The PDK used here is ASAP7 with modified .lib files: the timing, capacitance and power values were changed, while the .lef, .gds and wire RC files are unchanged. All results below are for the modified .lib, and differ from what the original PDK gives.

==> src/rtl/mult_accumulate_stage.sv <==
// mult_accumulate_stage: sums a programmed number of 64-bit signed products
// from the 32x32 multiplier into an ACC_W-bit accumulator. The final sum,
// the beat count and a sticky overflow flag are returned over a valid/ready
// handshake.
// Optional build macro: MAC_SATURATE_EN. When defined, the accumulator clamps
// to its most positive or most negative value on overflow. When undefined, the
// accumulator wraps in two's complement. The sticky overflow flag is set in
// both builds.
module mult_accumulate_stage #(
  parameter int ACC_W = 72,
  parameter int CNT_W = 8
) (
  input  logic             clk,
  input  logic             reset,
  input  logic             start,
  input  logic [CNT_W-1:0] len,
  input  logic             prod_valid,
  output logic             prod_ready,
  input  logic [63:0]      prod_data,
  input  logic             prod_ovf,
  output logic             res_valid,
  input  logic             res_ready,
  output logic [ACC_W-1:0] res_data,
  output logic             res_ovf,
  output logic [CNT_W-1:0] res_count,
  output logic             busy
);

  typedef enum logic [1:0] {
    IDLE  = 2'd0,
    ACCUM = 2'd1,
    DONE  = 2'd2
  } state_t;

  state_t                  state_q, state_d;
  logic signed [ACC_W-1:0] acc_q, acc_d;
  logic [CNT_W-1:0]        rem_q, rem_d;
  logic [CNT_W-1:0]        cnt_q, cnt_d;
  logic                    ovf_q, ovf_d;

  logic signed [ACC_W-1:0] prod_ext;
  logic signed [ACC_W:0]   sum_w;
  logic signed [ACC_W-1:0] sum_trunc;
  logic                    add_ovf;
  logic signed [ACC_W-1:0] acc_beat;

  // Sign-extend the incoming product to accumulator width.
  function automatic logic signed [ACC_W-1:0] sext_prod(input logic signed [63:0] p);
    return ACC_W'(p);
  endfunction

`ifdef MAC_SATURATE_EN
  // Clamp value for an overflowed add. The direction follows the operand sign,
  // because overflow only happens when both operands share a sign.
  function automatic logic signed [ACC_W-1:0] sat_value(input logic neg);
    return neg ? {1'b1, {(ACC_W-1){1'b0}}} : {1'b0, {(ACC_W-1){1'b1}}};
  endfunction
`endif

  assign prod_ext  = sext_prod(prod_data);
  assign sum_w     = (ACC_W+1)'(acc_q) + (ACC_W+1)'(prod_ext);
  assign sum_trunc = sum_w[ACC_W-1:0];
  // When the operand signs are equal and the result sign differs, the top two
  // bits of the one-bit-wider sum disagree.
  assign add_ovf   = sum_w[ACC_W] ^ sum_w[ACC_W-1];

`ifdef MAC_SATURATE_EN
  assign acc_beat = add_ovf ? sat_value(prod_ext[ACC_W-1]) : sum_trunc;
`else
  assign acc_beat = sum_trunc;
`endif

  // Next state and datapath update for the IDLE -> ACCUM -> DONE job sequence.
  always_comb begin
    state_d = state_q;
    acc_d   = acc_q;
    rem_d   = rem_q;
    cnt_d   = cnt_q;
    ovf_d   = ovf_q;
    case (state_q)
      IDLE: begin
        if (start) begin
          acc_d   = '0;
          ovf_d   = 1'b0;
          cnt_d   = '0;
          rem_d   = len;
          state_d = (len != '0) ? ACCUM : DONE;
        end
      end
      ACCUM: begin
        if (prod_valid) begin
          acc_d = acc_beat;
          ovf_d = ovf_q | prod_ovf | add_ovf;
          cnt_d = cnt_q + CNT_W'(1);
          rem_d = rem_q - CNT_W'(1);
          if (rem_q == CNT_W'(1)) state_d = DONE;
        end
      end
      DONE: begin
        if (res_ready) state_d = IDLE;
      end
      default: state_d = IDLE;
    endcase
  end

  // State and accumulator registers with synchronous reset.
  always_ff @(posedge clk) begin
    if (reset) begin
      state_q <= IDLE;
      acc_q   <= '0;
      rem_q   <= '0;
      cnt_q   <= '0;
      ovf_q   <= 1'b0;
    end else begin
      state_q <= state_d;
      acc_q   <= acc_d;
      rem_q   <= rem_d;
      cnt_q   <= cnt_d;
      ovf_q   <= ovf_d;
    end
  end

  // The handshake outputs decode the state register only. The result fields
  // come straight from registers, so they hold stable while DONE waits.
  assign prod_ready = (state_q == ACCUM);
  assign res_valid  = (state_q == DONE);
  assign busy       = (state_q != IDLE);
  assign res_data   = acc_q;
  assign res_ovf    = ovf_q;
  assign res_count  = cnt_q;

endmodule

==> config.mk <==
export PLATFORM = asap7
export DESIGN_NAME = mult_accumulate_stage
export DESIGN_NICKNAME = d
export VERILOG_FILES = /design/src/rtl/mult_accumulate_stage.sv
export SDC_FILE = /design/constraint.sdc
export NUM_CORES = 1
export LEC_CHECK = 0
export BUFFER_PORTS_ARGS = -buffer_cell BUFx2_ASAP7_75t_R
export CAP_MARGIN = 20
export CORE_ASPECT_RATIO = 0.6
export CORE_MARGIN = 1
export CORE_UTILIZATION = 35
export CORNER = TC
export DETAILED_ROUTE_END_ITERATION = 10
export HOLD_SLACK_MARGIN = 12.0
export PLACE_DENSITY_LB_ADDON = 0.2
export SLEW_MARGIN = 20
export SYNTH_ARGS = -nofsm -noshare
export SYNTH_HDL_FRONTEND = slang
export SYNTH_SLANG_ARGS = --single-unit
export TC_NLDM_LIB_FILES = /design/modified/asap7sc7p5t_AO_RVT_TT_nldm_211120.lib /design/modified/asap7sc7p5t_INVBUF_RVT_TT_nldm_220122.lib /design/modified/asap7sc7p5t_OA_RVT_TT_nldm_211120.lib /design/modified/asap7sc7p5t_SIMPLE_RVT_TT_nldm_211120.lib /design/modified/asap7sc7p5t_SEQ_RVT_TT_nldm_220123.lib
==> constraint.sdc <==
# times in ps, capacitances in fF
create_clock -name clk -period 1250 [get_ports clk]
set_input_delay 250 -clock clk [delete_from_list [all_inputs] [get_ports clk]]
set_output_delay 250 -clock clk [all_outputs]
set_load 1 [all_outputs]
==> asap7_excerpts/config.mk <==
# From asap7/config.mk (excerpt)
# A value set with ?= is a default, which the design's own settings replace.
export DONT_USE_CELLS          = *x1p*_ASAP7* *xp*_ASAP7*
export DONT_USE_CELLS          += SDF* ICG*
export IO_PLACER_H             ?= M4
export IO_PLACER_V             ?= M5
export PLACE_DENSITY ?= 0.60
export MIN_ROUTING_LAYER       ?= M2
export MIN_CLK_ROUTING_LAYER   ?= M4
export MAX_ROUTING_LAYER       ?= M7
==> asap7_excerpts/tech.lef <==
# From asap7/lef/asap7_tech_1x_201209.lef (excerpt)
LAYER M1
  TYPE ROUTING ;
  DIRECTION VERTICAL ;
  PITCH 0.036 ;
  WIDTH 0.018 ;
END M1
LAYER M2
  TYPE ROUTING ;
  DIRECTION HORIZONTAL ;
  WIDTH 0.018 ;
  PITCH 0.045 0.036 ;
END M2
LAYER M3
  TYPE ROUTING ;
  DIRECTION VERTICAL ;
  PITCH 0.036 ;
  WIDTH 0.018 ;
END M3
LAYER M4
  TYPE ROUTING ;
  DIRECTION HORIZONTAL ;
  PITCH 0.048 ;
  WIDTH 0.024 ;
END M4
LAYER M5
  TYPE ROUTING ;
  DIRECTION VERTICAL ;
  PITCH 0.048 ;
  WIDTH 0.024 ;
END M5
LAYER M6
  TYPE ROUTING ;
  DIRECTION HORIZONTAL ;
  PITCH 0.064 ;
  WIDTH 0.032 ;
END M6
LAYER M7
  TYPE ROUTING ;
  DIRECTION VERTICAL ;
  PITCH 0.064 ;
  WIDTH 0.032 ;
  TYPE ROUTING ;
  DIRECTION VERTICAL ;
END M7
# From asap7/lef/asap7sc7p5t_28_R_1x_220121a.lef (excerpt)
SITE asap7sc7p5t
  CLASS CORE ;
  SIZE 0.054 BY 0.270 ;
END asap7sc7p5t
==> asap7_excerpts/setRC.tcl <==
# From asap7/setRC.tcl (excerpt)
# kohm/um and fF/um, for estimates until the routed wires are extracted.
set_layer_rc -layer M2 -resistance 4.62311E-02 -capacitance 1.84542E-01
set_layer_rc -layer M3 -resistance 3.63251E-02 -capacitance 1.53955E-01
set_layer_rc -layer M4 -resistance 2.03083E-02 -capacitance 1.89434E-01
set_layer_rc -layer M5 -resistance 1.93005E-02 -capacitance 1.71593E-01
set_layer_rc -layer M6 -resistance 1.18619E-02 -capacitance 1.76146E-01
set_layer_rc -layer M7 -resistance 1.25311E-02 -capacitance 1.47030E-01
set_wire_rc -signal -resistance 3.23151E-02 -capacitance 1.73323E-01
set_wire_rc -clock -resistance 5.13971E-02 -capacitance 1.44549E-01
==> asap7_excerpts/modified/cells.lib <==
/* modified .lib (not the original values) */
/* An excerpt, not the whole library; the values are the modified ones that the flow read. Cells:
   for some kinds of gate, the type with the most instances after synthesis of the first run. It
   also covers part of the worst setup path after layout of the first run. Delay tables are given
   for some arcs of that path, cut to the rows and columns near its slews and loads. Of an arc's
   conditions, only those that set its delay on the path are kept. The other tables are samples, cut
   to their first index points. Units and nominal conditions, the same in each file, are given once.
   Other cells, attributes and tables are omitted. */
/* /design/modified/asap7sc7p5t_AO_RVT_TT_nldm_211120.lib (modified) */
library (asap7sc7p5t_AO_RVT_TT_nldm_211120) {
  delay_model : table_lookup;
  capacitive_load_unit (1,ff);
  leakage_power_unit : "1pW";
  time_unit : "1ps";
  voltage_unit : "1V";
  input_threshold_pct_fall : 50;
  input_threshold_pct_rise : 50;
  nom_voltage : 0.7;
  output_threshold_pct_fall : 50;
  output_threshold_pct_rise : 50;
  slew_lower_threshold_pct_fall : 10;
  slew_lower_threshold_pct_rise : 10;
  slew_upper_threshold_pct_fall : 90;
  slew_upper_threshold_pct_rise : 90;
  lu_table_template (delay_template_7x7_x1) {
    variable_1 : input_net_transition;
    variable_2 : total_output_net_capacitance;
  }
  cell (AO21x1_ASAP7_75t_R) {
    area : 0.08748;
    leakage_power () {
      value : 148.026;
    }
    pin (Y) {
      direction : output;
      function : "(A1 * A2) + (B)";
      max_capacitance : 46.08;
    }
    pin (A1) {
      direction : input;
      capacitance : 0.556025;
      rise_capacitance : 0.556025;
      fall_capacitance : 0.547479;
    }
    pin (A2) {
      direction : input;
      capacitance : 0.57002;
      rise_capacitance : 0.57002;
      fall_capacitance : 0.56961;
    }
    pin (B) {
      direction : input;
      capacitance : 0.570737;
      rise_capacitance : 0.56451;
      fall_capacitance : 0.570737;
    }
  }
  cell (AO32x1_ASAP7_75t_R) {
    area : 0.11664;
    pin (Y) {
      direction : output;
      function : "(A1 * A2 * A3) + (B1 * B2)";
      max_capacitance : 46.08;
      timing () {
        related_pin : "A3";
        timing_sense : positive_unate;
        timing_type : combinational;
        when : "(A1 * A2 * B1 * !B2)";
        cell_fall (delay_template_7x7_x1) {
          index_1 ("20, 40");
          index_2 ("0.72, 1.44");
          values ( \
            "34.5986, 38.1144", \
            "39.8635, 43.3817" \
          );
        }
      }
    }
    pin (A1) {
      direction : input;
      capacitance : 0.502399;
      rise_capacitance : 0.498511;
      fall_capacitance : 0.502399;
    }
    pin (A2) {
      direction : input;
      capacitance : 0.416872;
      rise_capacitance : 0.416872;
      fall_capacitance : 0.413182;
    }
    pin (A3) {
      direction : input;
      capacitance : 0.465327;
      rise_capacitance : 0.465327;
      fall_capacitance : 0.461051;
    }
    pin (B1) {
      direction : input;
      capacitance : 0.443051;
      rise_capacitance : 0.443051;
      fall_capacitance : 0.443037;
    }
    pin (B2) {
      direction : input;
      capacitance : 0.401133;
      rise_capacitance : 0.401133;
      fall_capacitance : 0.395474;
    }
  }
}
/* /design/modified/asap7sc7p5t_INVBUF_RVT_TT_nldm_220122.lib (modified) */
library (asap7sc7p5t_INVBUF_RVT_TT_nldm_211120) {
  lu_table_template (delay_template_7x7_x1) {
    variable_1 : input_net_transition;
    variable_2 : total_output_net_capacitance;
  }
  cell (BUFx2_ASAP7_75t_R) {
    area : 0.0729;
    leakage_power () {
      value : 92.7697;
    }
    pin (Y) {
      direction : output;
      function : "A";
      max_capacitance : 92.16;
      timing () {
        related_pin : "A";
        timing_sense : positive_unate;
        timing_type : combinational;
        cell_rise (delay_template_7x7_x1) {
          index_1 ("5, 10, 20");
          index_2 ("23.04, 46.08, 92.16");
          values ( \
            "61.5826, 107.642, 199.662", \
            "63.3454, 109.41, 201.43", \
            "66.5761, 112.641, 204.663" \
          );
        }
      }
    }
    pin (A) {
      direction : input;
      capacitance : 0.587707;
      rise_capacitance : 0.587707;
      fall_capacitance : 0.587653;
    }
  }
  cell (INVx1_ASAP7_75t_R) {
    area : 0.04374;
    leakage_power () {
      value : 49.1124;
    }
    pin (Y) {
      direction : output;
      function : "!A";
      max_capacitance : 46.08;
      timing () {
        related_pin : "A";
        timing_sense : negative_unate;
        timing_type : combinational;
        cell_fall (delay_template_7x7_x1) {
          index_1 ("160, 320");
          index_2 ("5.76, 11.52, 23.04, 46.08");
          values ( \
            "93.0433, 134.509, 196.357, 305.003", \
            "124.579, 182.03, 266.345, 390.838" \
          );
        }
      }
    }
    pin (A) {
      direction : input;
      capacitance : 0.619928;
      rise_capacitance : 0.619928;
      fall_capacitance : 0.619647;
    }
  }
}
/* /design/modified/asap7sc7p5t_OA_RVT_TT_nldm_211120.lib (modified) */
library (asap7sc7p5t_OA_RVT_TT_nldm_211120) {
  lu_table_template (delay_template_7x7_x1) {
    variable_1 : input_net_transition;
    variable_2 : total_output_net_capacitance;
  }
  cell (OA21x2_ASAP7_75t_R) {
    area : 0.10206;
    leakage_power () {
      value : 115.584;
    }
    pin (Y) {
      direction : output;
      function : "(A1 * B) + (A2 * B)";
      max_capacitance : 92.16;
      timing () {
        related_pin : "A1";
        timing_sense : positive_unate;
        timing_type : combinational;
        cell_rise (delay_template_7x7_x1) {
          index_1 ("10, 20");
          index_2 ("2.88, 5.76, 11.52");
          values ( \
            "28.8496, 35.8626, 48.8437", \
            "32.4195, 39.4449, 52.3988" \
          );
        }
      }
    }
    pin (A1) {
      direction : input;
      capacitance : 0.64898;
      rise_capacitance : 0.64016;
      fall_capacitance : 0.64898;
    }
    pin (A2) {
      direction : input;
      capacitance : 0.684322;
      rise_capacitance : 0.683191;
      fall_capacitance : 0.684322;
    }
    pin (B) {
      direction : input;
      capacitance : 0.670005;
      rise_capacitance : 0.670005;
      fall_capacitance : 0.66118;
    }
  }
}
/* /design/modified/asap7sc7p5t_SIMPLE_RVT_TT_nldm_211120.lib (modified) */
library (asap7sc7p5t_SIMPLE_RVT_TT_nldm_211120) {
  lu_table_template (delay_template_7x7_x1) {
    variable_1 : input_net_transition;
    variable_2 : total_output_net_capacitance;
  }
  power_lut_template (power_template_7x7_x1) {
    variable_1 : input_transition_time;
    variable_2 : total_output_net_capacitance;
  }
  cell (AND2x2_ASAP7_75t_R) {
    area : 0.08748;
    leakage_power () {
      value : 172.254;
    }
    pin (Y) {
      direction : output;
      function : "(A * B)";
      max_capacitance : 92.16;
      timing () {
        related_pin : "A";
        timing_sense : positive_unate;
        timing_type : combinational;
        cell_fall (delay_template_7x7_x1) {
          index_1 ("160, 320");
          index_2 ("1.44, 2.88");
          values ( \
            "75.0728, 80.1714", \
            "100.975, 106.81" \
          );
        }
      }
      internal_power () {
        related_pin : "B";
        rise_power (power_template_7x7_x1) {
          index_1 ("5, 10");
          index_2 ("1.44, 2.88");
          values ( \
            "0.173346, 0.181194", \
            "0.169998, 0.177759" \
          );
        }
      }
    }
    pin (A) {
      direction : input;
      capacitance : 0.521992;
      rise_capacitance : 0.521992;
      fall_capacitance : 0.507711;
    }
    pin (B) {
      direction : input;
      capacitance : 0.568428;
      rise_capacitance : 0.568107;
      fall_capacitance : 0.568428;
    }
  }
  cell (MAJx2_ASAP7_75t_R) {
    area : 0.13122;
    leakage_power () {
      value : 121.917;
    }
    pin (Y) {
      direction : output;
      function : "(A * B) + (A * C) + (B * C)";
      max_capacitance : 92.16;
      timing () {
        related_pin : "A";
        timing_sense : positive_unate;
        timing_type : combinational;
        cell_rise (delay_template_7x7_x1) {
          index_1 ("5, 10, 20");
          index_2 ("1.44, 2.88");
          values ( \
            "27.0401, 31.8382", \
            "28.8807, 33.6693", \
            "32.9169, 37.6868" \
          );
        }
      }
    }
    pin (A) {
      direction : input;
      capacitance : 0.639451;
      rise_capacitance : 0.639062;
      fall_capacitance : 0.639451;
    }
    pin (B) {
      direction : input;
      capacitance : 1.20665;
      rise_capacitance : 1.19708;
      fall_capacitance : 1.20665;
    }
    pin (C) {
      direction : input;
      capacitance : 1.02614;
      rise_capacitance : 1.02614;
      fall_capacitance : 1.02525;
    }
  }
  cell (NAND2x1_ASAP7_75t_R) {
    area : 0.08748;
    leakage_power () {
      value : 72.9884;
    }
    pin (Y) {
      direction : output;
      function : "(!A) + (!B)";
      max_capacitance : 46.08;
      timing () {
        related_pin : "A";
        timing_sense : negative_unate;
        timing_type : combinational;
        cell_rise (delay_template_7x7_x1) {
          index_1 ("5, 10");
          index_2 ("0.72, 1.44, 2.88");
          values ( \
            "11.9337, 15.3425, 21.9912", \
            "13.9064, 17.4271, 24.0536" \
          );
        }
      }
    }
    pin (A) {
      direction : input;
      capacitance : 1.34665;
      rise_capacitance : 1.34665;
      fall_capacitance : 1.2974;
    }
    pin (B) {
      direction : input;
      capacitance : 1.34685;
      rise_capacitance : 1.34483;
      fall_capacitance : 1.34685;
    }
  }
  cell (NOR2x1_ASAP7_75t_R) {
    area : 0.08748;
    leakage_power () {
      value : 73.0359;
    }
    pin (Y) {
      direction : output;
      function : "(!A * !B)";
      max_capacitance : 46.08;
      timing () {
        related_pin : "A";
        timing_sense : negative_unate;
        timing_type : combinational;
        cell_fall (delay_template_7x7_x1) {
          index_1 ("10, 20, 40");
          index_2 ("0.72, 1.44");
          values ( \
            "10.689, 13.2083", \
            "13.9342, 16.7553", \
            "18.4714, 22.4297" \
          );
        }
      }
    }
    pin (A) {
      direction : input;
      capacitance : 1.2517;
      rise_capacitance : 1.20468;
      fall_capacitance : 1.2517;
    }
    pin (B) {
      direction : input;
      capacitance : 1.27147;
      rise_capacitance : 1.27147;
      fall_capacitance : 1.26839;
    }
  }
  cell (OR3x1_ASAP7_75t_R) {
    area : 0.08748;
    leakage_power () {
      value : 109.653;
    }
    pin (Y) {
      direction : output;
      function : "(A) + (B) + (C)";
      max_capacitance : 46.08;
    }
    pin (A) {
      direction : input;
      capacitance : 0.834028;
      rise_capacitance : 0.834028;
      fall_capacitance : 0.831071;
    }
    pin (B) {
      direction : input;
      capacitance : 0.779817;
      rise_capacitance : 0.763858;
      fall_capacitance : 0.779817;
    }
    pin (C) {
      direction : input;
      capacitance : 0.780221;
      rise_capacitance : 0.762772;
      fall_capacitance : 0.780221;
    }
  }
  cell (OR5x1_ASAP7_75t_R) {
    area : 0.11664;
    pin (Y) {
      direction : output;
      function : "(A) + (B) + (C) + (D) + (E)";
      max_capacitance : 46.08;
      timing () {
        related_pin : "D";
        timing_sense : positive_unate;
        timing_type : combinational;
        cell_fall (delay_template_7x7_x1) {
          index_1 ("20, 40");
          index_2 ("0.72, 1.44, 2.88");
          values ( \
            "70.8133, 77.5114, 88.2842", \
            "76.0662, 82.7839, 93.525" \
          );
        }
      }
    }
    pin (A) {
      direction : input;
      capacitance : 0.728492;
      rise_capacitance : 0.728492;
      fall_capacitance : 0.726569;
    }
    pin (B) {
      direction : input;
      capacitance : 0.66223;
      rise_capacitance : 0.646;
      fall_capacitance : 0.66223;
    }
    pin (C) {
      direction : input;
      capacitance : 0.659888;
      rise_capacitance : 0.643193;
      fall_capacitance : 0.659888;
    }
    pin (D) {
      direction : input;
      capacitance : 0.660777;
      rise_capacitance : 0.644428;
      fall_capacitance : 0.660777;
    }
    pin (E) {
      direction : input;
      capacitance : 0.713381;
      rise_capacitance : 0.695848;
      fall_capacitance : 0.713381;
    }
  }
  cell (XNOR2x2_ASAP7_75t_R) {
    area : 0.16038;
    leakage_power () {
      value : 229.441;
    }
    pin (Y) {
      direction : output;
      function : "(A * B) + (!A * !B)";
      max_capacitance : 92.16;
      timing () {
        related_pin : "A";
        timing_sense : positive_unate;
        timing_type : combinational;
        when : "B";
        cell_rise (delay_template_7x7_x1) {
          index_1 ("5, 10, 20");
          index_2 ("1.44, 2.88");
          values ( \
            "19.6628, 22.9812", \
            "20.6995, 24.0175", \
            "22.7182, 26.0251" \
          );
        }
      }
      internal_power () {
        related_pin : "B";
        when : "!A";
        rise_power (power_template_7x7_x1) {
          index_1 ("5, 10, 20");
          index_2 ("1.44, 2.88, 5.76");
          values ( \
            "0.479897, 0.487578, 0.495126", \
            "0.476017, 0.48338, 0.490652", \
            "0.470304, 0.477667, 0.485352" \
          );
        }
      }
    }
    pin (A) {
      direction : input;
      capacitance : 1.05047;
      rise_capacitance : 1.04586;
      fall_capacitance : 1.05047;
    }
    pin (B) {
      direction : input;
      capacitance : 1.01558;
      rise_capacitance : 1.01558;
      fall_capacitance : 0.902632;
    }
  }
}
/* /design/modified/asap7sc7p5t_SEQ_RVT_TT_nldm_220123.lib (modified) */
library (asap7sc7p5t_SEQ_RVT_TT_nldm_220123) {
  lu_table_template (delay_template_7x7) {
    variable_1 : input_net_transition;
    variable_2 : total_output_net_capacitance;
  }
  power_lut_template (passive_power_template_7x1) {
    variable_1 : input_transition_time;
  }
  cell (DFFHQNx1_ASAP7_75t_R) {
    area : 0.2916;
    leakage_power () {
      value : 197.574;
    }
    pin (QN) {
      direction : output;
      function : "IQN";
      max_capacitance : 46.08;
      timing () {
        related_pin : "CLK";
        timing_sense : non_unate;
        timing_type : rising_edge;
        cell_rise (delay_template_7x7) {
          index_1 ("5, 10, 20");
          index_2 ("0.72, 1.44, 2.88");
          values ( \
            "46.8856, 51.7585, 59.6949", \
            "48.6113, 53.4897, 61.4278", \
            "51.8696, 56.7494, 64.6866" \
          );
        }
      }
    }
    pin (CLK) {
      direction : input;
      capacitance : 0.631399;
      rise_capacitance : 0.631041;
      fall_capacitance : 0.631399;
      internal_power () {
        when : "(!D * !QN)";
        fall_power (passive_power_template_7x1) {
          index_1 ("5, 10, 20");
          values ( \
            "0.447593, 0.444916, 0.440315" \
          );
        }
      }
    }
    pin (D) {
      direction : input;
      capacitance : 0.743233;
      rise_capacitance : 0.743233;
      fall_capacitance : 0.739089;
    }
    ff (IQN,IQNN) {
      clocked_on : "CLK";
      next_state : "!D";
    }
  }
}
Results with the modified .lib:
; ---- The excerpt's cells in the synthesized netlist of the first run
[synth_cells_by_type]
columns = lib_cell, count, total_area_um2
row1 = AND2x2, 182, 15.921
row2 = AO21x1, 158, 13.822
row3 = INVx1, 132, 5.774
row4 = XNOR2x2, 95, 15.236
row5 = DFFHQNx1, 91, 26.536
row6 = OA21x2, 89, 9.083
row7 = NAND2x1, 85, 7.436
row8 = BUFx2, 55, 4.010
row9 = NOR2x1, 43, 3.762
row10 = OR3x1, 43, 3.762
row11 = MAJx2, 27, 3.543
row12 = AO32x1, 13, 1.516
row13 = OR5x1, 5, 0.583
row14 = types not in the excerpt (33), 453, 54.865
row15 = all cells, 1471, 165.848

; ---- Cell delays on the worst setup path of the routed design of the first run
; With extracted wires. A load is pins plus wire; the timer also models wire resistance, so a delay can differ from the table's value at that load.
[layout_launch]
path_type = input-to-reg
port_arrival_ps = 250.0
[layout_arcs]
columns = lib_cell, pins, edge_in_out, input_wire_delay_ps, input_slew_ps, load_fF, arc_delay_ps
row1 = BUFx2, A to Y, rise to rise, 0.1, 0.2, 37.37, 84.3
row2 = INVx1, A to Y, rise to fall, 5.6, 182.9, 15.14, 160.4
row3 = AND2x2, A to Y, fall to fall, 0.4, 208.1, 0.61, 79.8
row4 = AO21x1, B to Y, fall to fall, 0.0, 18.8, 0.61, 24.3
row5 = AND2x2, B to Y, fall to fall, 0.0, 12.7, 2.21, 31.2
row6 = OA21x2, B to Y, fall to fall, 0.2, 17.9, 2.30, 25.5
row7 = INVx1, A to Y, fall to rise, 0.3, 16.2, 0.79, 15.8
row8 = OA21x2, A1 to Y, rise to rise, 0.1, 17.3, 3.44, 32.7
row9 = NOR2x1, A to Y, rise to fall, 0.4, 23.5, 0.79, 15.0
row10 = OR5x1, D to Y, fall to fall, 0.1, 26.3, 0.68, 72.0
row11 = AO32x1, A3 to Y, fall to fall, 0.1, 24.5, 0.93, 36.8
[layout_path_end]
arrival_time_ps = 835.0
required_time_ps = 1305.9
slack_ps = 470.9

Results with the modified .lib:
==> flow_summary.yaml, run 1 <==
logic_synthesis:
  synthesis.area_um2: 165.8
  yosysMostFrequentCell: "AND2x2"
  synth_compound_area_frac: 0.3402
  synth_cell_type_count: 46
  postSynthCellCount: 1471
  ys.flop_type: "DFFHQNx1"
  yosys.area_share.simple: 0.3007
  synth.top_cell.area_share: 0.1600
  seq_area_frac_synth: 0.1600
  syn_nets: 1550
  avgSynthCellArea_um2: 0.1127
  yosys-top-cells-count: "AND2x2, AO21x1, INVx1"
  yosys.area.top_type: "DFFHQNx1"
  netlist_top_cells_area: "DFFHQNx1, AND2x2, XNOR2x2, AO21x1, OA21x2"
  yosys.area_share.adder: 0.02259
  synth_comb_area_leader: "compound AO/OA/AOI/OAI gates"
  synth-seq-cells: 91
  synthArstFlopShare: 0
  ys.warnings.count: 1
  synth-xor-area-share: 0.1103
sta:
  period_needed_ps: 779.1
  hold_viol: 0
  finalSetupViolations: 0
  skew_ps: 5.845
  tightest_slew_ps: 236.8
  clock.fmax_ghz: 1.283
  fin_setup_tns_ps: 0
  relSlewSlack: 0.2599
  post-route-period-util: 0.6233
  slew_viol_final: 0
  rsz0062_at_grt: "false"
clocking:
  cts_hold_buf: 0
  cts-buffers-inserted: 9
  clock_sinks: 91
  cts-resized-gates: 0
  cts.clk_slew.worst_paths_ps: 23
  root_buffer: "BUFx8"
  cts_max_path_buffers: 2
  cts_tree: "done"
  insertion_delay_ps: 65
  cts.htree.levels: 3
  post-cts-setup-buffers: 0
floorplan:
  start_util: 0.3535
  die_h_um: 18.86
  rows: 62
  dieArea_um2: 567.8
  die_w_um: 30.10
  pin_count: 162
  core_area_um2: 469.2
placed_design:
  dpl-instance-area_um2: 179.0
  dp_hpwl_mm: 4.050
  port-buffer-count: 161
  gp_congestion: 0.6016
finish:
  drive_above_1_share: 0.4628
  seq_area_um2: 26.54
  syn2layout_area_growth_pct: 9.697
  n_fill_cell: 2468
  multiInputGateArea_um2: 128.3
  final_area_um2: 181.9
  nets: 1675
  diodes: 0
grt:
  grt_usage: 0.1062
  grt_pass1_vias: 12850
  grt_start_max_net_pins: 42
  overflow: 0
  grt_pass1_wl_mm: 7.490
drt:
  viasPerCell: 8.429
  wirelength_mm: 5.134
  initialDrtViolationCount: 299
  drtAntennaViolNets: 0
  wl_per_cell_um: 2.922
  vias: 14810
  drt_pass1_iterations: 4
  route.detailed.drc: 0
setup_path:
  critPathSlowestCell: "INVx1"
  crit_fanout: 41
  cp.arrival_ps: 835
  cp-end-kind: "flop"
  cp_cell_sequence: "BUFx2 > INVx1 > AND2x2 > AO21x1 > AND2x2 > OA21x2 > INVx1 > OA21x2 > NOR2x1 > OR5x1 > AO32x1"
  path_class: "primary input to flop"
  path_delay_family: "buffers and inverters"
  startpoint_type: "primary input"
  critPathRequiredTime_ps: 1306
  crit_buf_inv: 3
  slowest_delay_ps: 160
flow_run:
  cap_violations: 0
power:
  p_per_area_nw_per_um2: 1966
  ir_worst_vdd_v: 0.0006837
  power.leakage_uw: 0.1645
run_status:
  outcome: "finished, final reports clean"
worst_hold_path:
  hold_class: "flop to flop"
==> report_power, final <==
part / leakage (µW) / total (µW) / switching (µW) / internal (µW)
Clock: 0.00236 / 69.0 / 45.9 / 23.0
Sequential: 0.0173 / 92.0 / 13.1 / 78.9
Combinational: 0.145 / 197 / 116 / 80.8
Total: 0.164 / 358 / 175 / 183
==> metrics by stage <==
stage	instances	hold slack [ps]	setup WS, ps	utilization	power [µW]
floorplan	1471	59.42	537.4	-	249.0
global placement	1739	60.83	420.2	0.3809	288.8
detailed placement	1741	61.59	416.7	0.3816	289.6
CTS	1757	61.72	483.0	0.3878	357.4
global route	1757	63.58	461.3	0.3878	371.2
finish	1757	61.03	470.9	0.3878	357.6
==> layout by cell type (no fill, tap or decap), types with 3 or more instances in the layout <==
cell type	instances
AOI221x1	3
AND5x1	13
DFFHQNx1	91
XNOR2x2	95
INVx1	132
OA31x2	18
NAND2x1	85
AOI211x1	15
OR5x1	5
AOI21x1	46
OA22x2	5
AO32x1	13
INVx5	3
OR4x1	19
OA21x2	89
AO21x1	158
AO22x1	9
BUFx3	7
AND3x1	88
XOR2x2	18
BUFx8	9
NOR3x1	5
AND2x2	182
OA211x2	60
OR2x2	30
BUFx2	161
AO221x1	32
AND4x1	22
NOR2x1	43
OAI21x1	23
OR3x1	43
BUFx6f	3
AO31x2	4
NAND3x1	8
INVx2	14
AOI22x1	3
MAJx2	27
==> worst reg2reg max path: cells and delay by family, from the launching register on <==
kind            cells  stage delay (ps)
compound gates      2               59
flops               1               83
buf+inv             3              238
simple gates        5              248
==> routing by layer <==
layer  global-route usage  wire length [µm]
M4                0.04111               595
M7                      0                 0
M3                 0.1732              2042
M6                      0                 0
M5                0.02241               153
M2                 0.2870              2343
==> path summary, 6_finish.rpt <==
check	from	end	slack, ps	depth (start not counted)
hold / removal	res_data[41]$_SDFFE_PP0P_	res_data[41]$_SDFFE_PP0P_	61	1
setup reg to reg	state_q[0]$_SDFFE_PP0P_	res_data[69]$_SDFFE_PP0P_	618	10
setup / recovery	prod_data[63]	res_data[70]$_SDFFE_PP0P_	471	11
hold reg to reg	res_data[41]$_SDFFE_PP0P_	res_data[41]$_SDFFE_PP0P_	61	1
==> layout make-up <==
type                       instances  area share
clock inverter                     7    0.007373
sequential                        91      0.1459
multi-input combinational       1175      0.7054
inverter                         148     0.03743
tap                              156     0.02500
timing repair buffer             171     0.07028
clock buffer                       9    0.008655
==> sequential cells by signal, summed over array words and instances, names as in the netlist <==
register / count
state_q: 2
res_count: 8
res_data: 72
res_ovf: 1
rem_q: 8
==> logic make-up after synthesis <==
group                    Yosys count
buffers and inverters            205
XOR/XNOR                         114
AO/OA/AOI/OAI                    488
adder cells (fa/ha/maj)           28
flip-flops                        91
AND/OR/NAND/NOR                  545
(Power assumes the default switching activity.)
==> run 2: changes to the inputs <==
ABC_AREA = 1   (was default)
clock period = 770 ps   (was 1250 ps; I/O delays follow)
Results with the modified .lib:
==> flow_summary.yaml, run 2 <==
run_status:
  outcome: "finished, final reports clean"
logic_synthesis:
  synth_cell_type_count: 40
  netlist_top_cells_area: "NOR2x1, DFFHQNx1, AOI21x1, AO21x1, INVx1"
  seq_area_frac_synth: 0.1484
  synth.top_cell.area_share: 0.1487
  ys.flop_type: "DFFHQNx1"
  yosys.area.top_type: "NOR2x1"
  syn_nets: 1778
  synthArstFlopShare: 0
  ys.warnings.count: 1
  yosysMostFrequentCell: "NOR2x1"
  synth-seq-cells: 91
  yosys-top-cells-count: "NOR2x1, INVx1, AOI21x1"
  synthesis.area_um2: 178.8
  avgSynthCellArea_um2: 0.1052
  postSynthCellCount: 1699
clocking:
  root_buffer: "BUFx8"
  cts.htree.levels: 3
  cts_hold_buf: 0
  cts_max_path_buffers: 2
  cts.clk_slew.worst_paths_ps: 28
  cts-resized-gates: 0
  clock_sinks: 91
  post-cts-setup-buffers: 0
  insertion_delay_ps: 67
  cts-buffers-inserted: 9
  cts_tree: "done"
setup_path:
  cp-end-kind: "flop"
  crit-reg2reg-capture: "res_data[39]$_SDFFE_PP0P_"
  r2r_start: "state_q[0]$_SDFFE_PP0P_"
  reg2regPathDepth: 8
  critPathRequiredTime_ps: 824
  startpoint_type: "primary input"
  ff2ff_setup_slack_ps: 244
  crit_fanout: 4
  path_class: "primary input to flop"
  cp.arrival_ps: 591
finish:
  syn2layout_area_growth_pct: 10.36
  diodes: 0
  seq_area_um2: 26.54
  layoutNonFillerInstCount: 2014
  largest_reg_flops: 72
  n_fill_cell: 2761
  fin_util: 0.3924
  multiInputGateArea_um2: 133.5
  final_common_cell: "NOR2x1"
  nets: 1927
  layout_common_cells: "NOR2x1, INVx1, AOI21x1"
  drive_above_1_share: 0.3001
placed_design:
  dp_hpwl_mm: 4.676
  gp_congestion: 0.6358
  dp_cells: 1998
  port-buffer-count: 161
grt:
  grt_pass1_wl_mm: 7.927
  overflow: 0
  grt_usage: 0.1080
  grt_pass1_vias: 13190
  grt_start_max_net_pins: 46
drt:
  viasPerCell: 7.430
  wl_per_cell_um: 2.726
  route.detailed.drc: 0
  drtAntennaViolNets: 0
  wl_m4_um: 734
  vias: 14960
  wirelength_mm: 5.490
  drt_pass1_iterations: 4
  wl_m3_mm: 1.999
  initialDrtViolationCount: 179
  m2_length_mm: 2.644
worst_hold_path:
  hold_path_depth: 1
  hold_class: "flop to flop"
  hold_start: "rem_q[5]$_SDFFE_PP0P_"
  hold_end: "rem_q[5]$_SDFFE_PP0P_"
sta:
  skew_ps: 8.238
  clock.fmax_ghz: 1.863
  fin_setup_tns_ps: 0
  hold_viol: 0
  tightest_slew_ps: 223.5
  relSlewSlack: 0.3017
  period_needed_ps: 536.9
  finalSetupViolations: 0
  slew_viol_final: 0
  rsz0062_at_grt: "false"
  post-route-period-util: 0.6973
floorplan:
  dieArea_um2: 608.2
  die_w_um: 31.18
  core_area_um2: 503.0
  start_util: 0.3555
  die_h_um: 19.51
  rows: 64
  pin_count: 162
flow_run:
  cap_violations: 0
power:
  p_per_area_nw_per_um2: 3859
  power.leakage_uw: 0.1689
  ir_worst_vdd_v: 0.001437
-- run 2: cell count changes after synthesis, sizes merged, moves of 41 or more --
cell,change
NOR2,+296
INV,+196
AOI21,+156
AND2,-112
OAI21,+75
AND3,-72
OA211,-54
NAND2,+48
OA21,-48
OR3,-41
-- run 2: area by class of cell --
cell class	count	share of cell area
Clock inverter	7	0.01064
Tap cell	161	0.02379
Sequential cell	91	0.1345
Multi-Input combinational cell	1234	0.6764
Timing Repair Buffer	168	0.06295
Clock buffer	9	0.007979
Inverter	344	0.08378
-- run 2: through the flow --
stage	hold WS (ps)	instance area (µm²)	setup slack, ps	total power, µW
floorplan	58.32	178.8	236.5	551.4
global placement	61.11	193.7	181.5	636.2
detailed placement	60.92	193.7	175.3	637.2
CTS	60.77	197.3	241.9	762.8
global route	61.32	197.3	214.2	791.5
finish	60.69	197.3	233.1	761.5
-- run 2: metal layers --
layer | vias to the layer above | global-route usage | part of all wire
M1 | 5684 | - | -
M2 | 8172 | 0.3067 | 0.48
M3 | 995 | 0.1629 | 0.36
M4 | 113 | 0.04944 | 0.13
M5 | 0 | 0.01474 | 0.020
M6 | 0 | 0 | 0
M7 | - | 0 | 0
-- run 2: worst max path at each step --
stage | startpoint | to | slack, ps | cells after the start
after floorplan | prod_data[0] | res_data[48]$_SDFFE_PP0P_ | 237 | 14
final | prod_data[0] | res_data[48]$_SDFFE_PP0P_ | 233 | 15
after global placement | prod_data[0] | res_data[48]$_SDFFE_PP0P_ | 181 | 15
after global routing | prod_data[0] | res_ovf$_SDFFE_PP0P_ | 214 | 16
after detailed placement | prod_data[0] | res_ovf$_SDFFE_PP0P_ | 175 | 16
after CTS | prod_data[0] | res_data[48]$_SDFFE_PP0P_ | 242 | 15
-- run 2: cells by family (layout without fill, tap and decap cells) --
kind of cell               count (synthesis)  in the layout  synth area share
and+or+nand+nor                          577            577            0.3121
AOI/OAI and AO/OA                        562            562            0.3488
buffers and inverters                    374            528            0.1051
xor gates and xnor gates                  94             94           0.08447
DFF                                       91             91            0.1484
adders and majority gates                  1              1          0.001142
-- run 2: worst max-delay path: stages --
cell and delay (ps):
BUFx2 17, INVx1 23, NOR2x1 24, FAx1 35, INVx1 45, NAND2x1 34, AOI21x1 29, NAND2x1 39
AO21x2 32, AOI21x1 24, AOI21x1 37, OAI21x1 22, OR2x2 42, AOI21x1 16, NOR2x1 14
-- run 2: power breakdown --
group          internal [µW]  total [µW]  switching, µW
registers                137         171           33.9
clock network           41.1         126           85.2
logic                    134         464            330
==> run 3: changes to the inputs <==
clock period = 470 ps   (was 770 ps; I/O delays follow)
Results with the modified .lib:
==> flow_summary.yaml, run 3 (synthesis gave the netlist of run 2 again) <==
drt:
  initialDrtViolationCount: 167
  drtAntennaViolNets: 0
  drt_pass1_iterations: 4
  route.detailed.drc: 0
  vias: 15330
  viasPerCell: 7.274
  wl_per_cell_um: 2.659
  wirelength_mm: 5.606
clocking:
  post-cts-setup-buffers: 0
  cts_hold_buf: 0
  cts.clk_slew.worst_paths_ps: 26
  root_buffer: "BUFx8"
  cts_tree: "done"
  cts.htree.levels: 3
  cts_max_path_buffers: 2
  cts-buffers-inserted: 9
  cts-resized-gates: 0
  insertion_delay_ps: 66
  clock_sinks: 91
sta:
  fin_hold_ws_ps: 61.97
  slew_viol_final: 0
  finalSetupViolations: 0
  tightest_slew_ps: 227.1
  setup_ws_ps: 14.40
  hold_viol: 0
  rsz0062_at_grt: "false"
  clock.fmax_ghz: 2.195
  relSlewSlack: 0.2902
  skew_ps: 7.497
  period_needed_ps: 455.6
  post-route-period-util: 0.9694
power:
  ir_worst_vdd_v: 0.002352
  combinationalPowerShare: 0.623
  seq_power_share: 0.212
  swShare: 0.5745
  clkPwrFrac: 0.165
  p_switching_uw: 738.1
  p_int_uw: 546.5
  power.leakage_uw: 0.1814
  p_per_area_nw_per_um2: 6229
setup_path:
  crit_fanout: 4
  crit-reg2reg-capture: "res_data[58]$_SDFFE_PP0P_"
  reg2regPathDepth: 13
  cp-end-kind: "flop"
  ff2ff_setup_slack_ps: 14
  r2r_start: "res_data[40]$_SDFFE_PP0P_"
  path_class: "flop to flop"
  cp-startpoint: "res_data[40]$_SDFFE_PP0P_"
  crit_end: "res_data[58]$_SDFFE_PP0P_"
  cp.arrival_ps: 511
  critPathRequiredTime_ps: 525
  startpoint_type: "flop"
grt:
  grt_start_max_net_pins: 67
  m2_usage: 0.3004
  grt_pass1_wl_mm: 8.112
  grt_pass1_vias: 13620
  grt_usage: 0.1103
  overflow: 0
  grt_use_m4: 0.06053
  use_m3: 0.1691
  grt.busiest_layer: "M2"
placed_design:
  dp_hpwl_mm: 4.780
  place_worst_setup_slack_ps: -31.34
  port-buffer-count: 161
  dpl-instance-area_um2: 202.5
  gp_congestion: 0.6667
floorplan:
  dieArea_um2: 608.2
  core_area_um2: 503.0
  start_util: 0.3555
  rows: 64
  pin_count: 162
  die_w_um: 31.18
  die_h_um: 19.51
finish:
  layout_common_cells: "NOR2x1, INVx1, AOI21x1"
  final_area_um2: 206.2
  largest_reg_flops: 72
  fin_util: 0.4101
  drive_above_1_share: 0.3338
  diodes: 0
  final_common_cell: "NOR2x1"
  nets: 2021
  syn2layout_area_growth_pct: 15.35
run_status:
  outcome: "finished, final reports clean"
flow_run:
  cap_violations: 0
worst_hold_path:
  hold_class: "flop to flop"
run 3: cell count changes in the layout (fill, tap and decap cells not counted):
cell          change
BUFx16f           +1
BUFx6f            +8
CKINVDCx5p33      -1
INVx11            -1
BUFx10            +1
BUFx3            +85
CKINVDCx8         +1
CKINVDCx6p67      +1
CKINVDCx11        -1
run 3: per-stage QoR:
stage	TNS, ps	power [µW]	cells
finish	0	1285	2108
global route	0	1334	2108
CTS	0	1285	2108
detailed placement	-425.9	1077	2092
global placement	-366.1	1075	2092
floorplan	0	903.2	1699
run 3: power groups by stage:
stage | Clock (µW) | Sequential (µW) | Combinational (µW)
2_1_floorplan | 0 | 277 | 626
3_3_place_gp | 0 | 280 | 795
3_5_place_dp | 0 | 280 | 797
4_1_cts | 214 | 272 | 799
5_1_grt | 222 | 275 | 838
6_report | 212 | 272 | 801
run 3: area by class of cell:
class,instances,area [µm²]
flip-flops and latches,91,26.54
repair buffers,262,21.23
well taps,161,4.695
clock buffers,10,1.895
inverters,344,16.53
clock inverters,6,1.881
multi-input cells,1234,133.5
fillers,2736,296.7
run 3: worst max-delay path: stages (launching register included):
cell      delay, ps
DFFHQNx1         80
XNOR2x2          50
INVx1            42
NOR2x1           27
INVx2            28
NOR2x1           28
AND2x4           39
BUFx6f           19
NAND2x1          24
OAI21x1          32
AOI21x1          26
NOR2x1           16
AOI21x1          17
NOR2x1           13
run 3: worst min-delay path by stage:
stage	start	endpoint	slack [ps]	depth (start not counted)
floorplan	rem_q[5]$_SDFFE_PP0P_	rem_q[5]$_SDFFE_PP0P_	58	1
global placement	rem_q[5]$_SDFFE_PP0P_	rem_q[5]$_SDFFE_PP0P_	61	1
detailed placement	rem_q[5]$_SDFFE_PP0P_	rem_q[5]$_SDFFE_PP0P_	60	1
CTS	rem_q[5]$_SDFFE_PP0P_	rem_q[5]$_SDFFE_PP0P_	61	1
global route	len[0]	rem_q[0]$_SDFFE_PP0P_	63	4
finish	rem_q[5]$_SDFFE_PP0P_	rem_q[5]$_SDFFE_PP0P_	62	1
run 3: routing by layer:
metal  share of wire  up-vias  wire (µm)
M7                 0        -          0
M6                 0        0          0
M5             0.020        2        114
M4              0.15      133        822
M3              0.37      983       2075
M2              0.46     8346       2593
M1                 -     5870          -
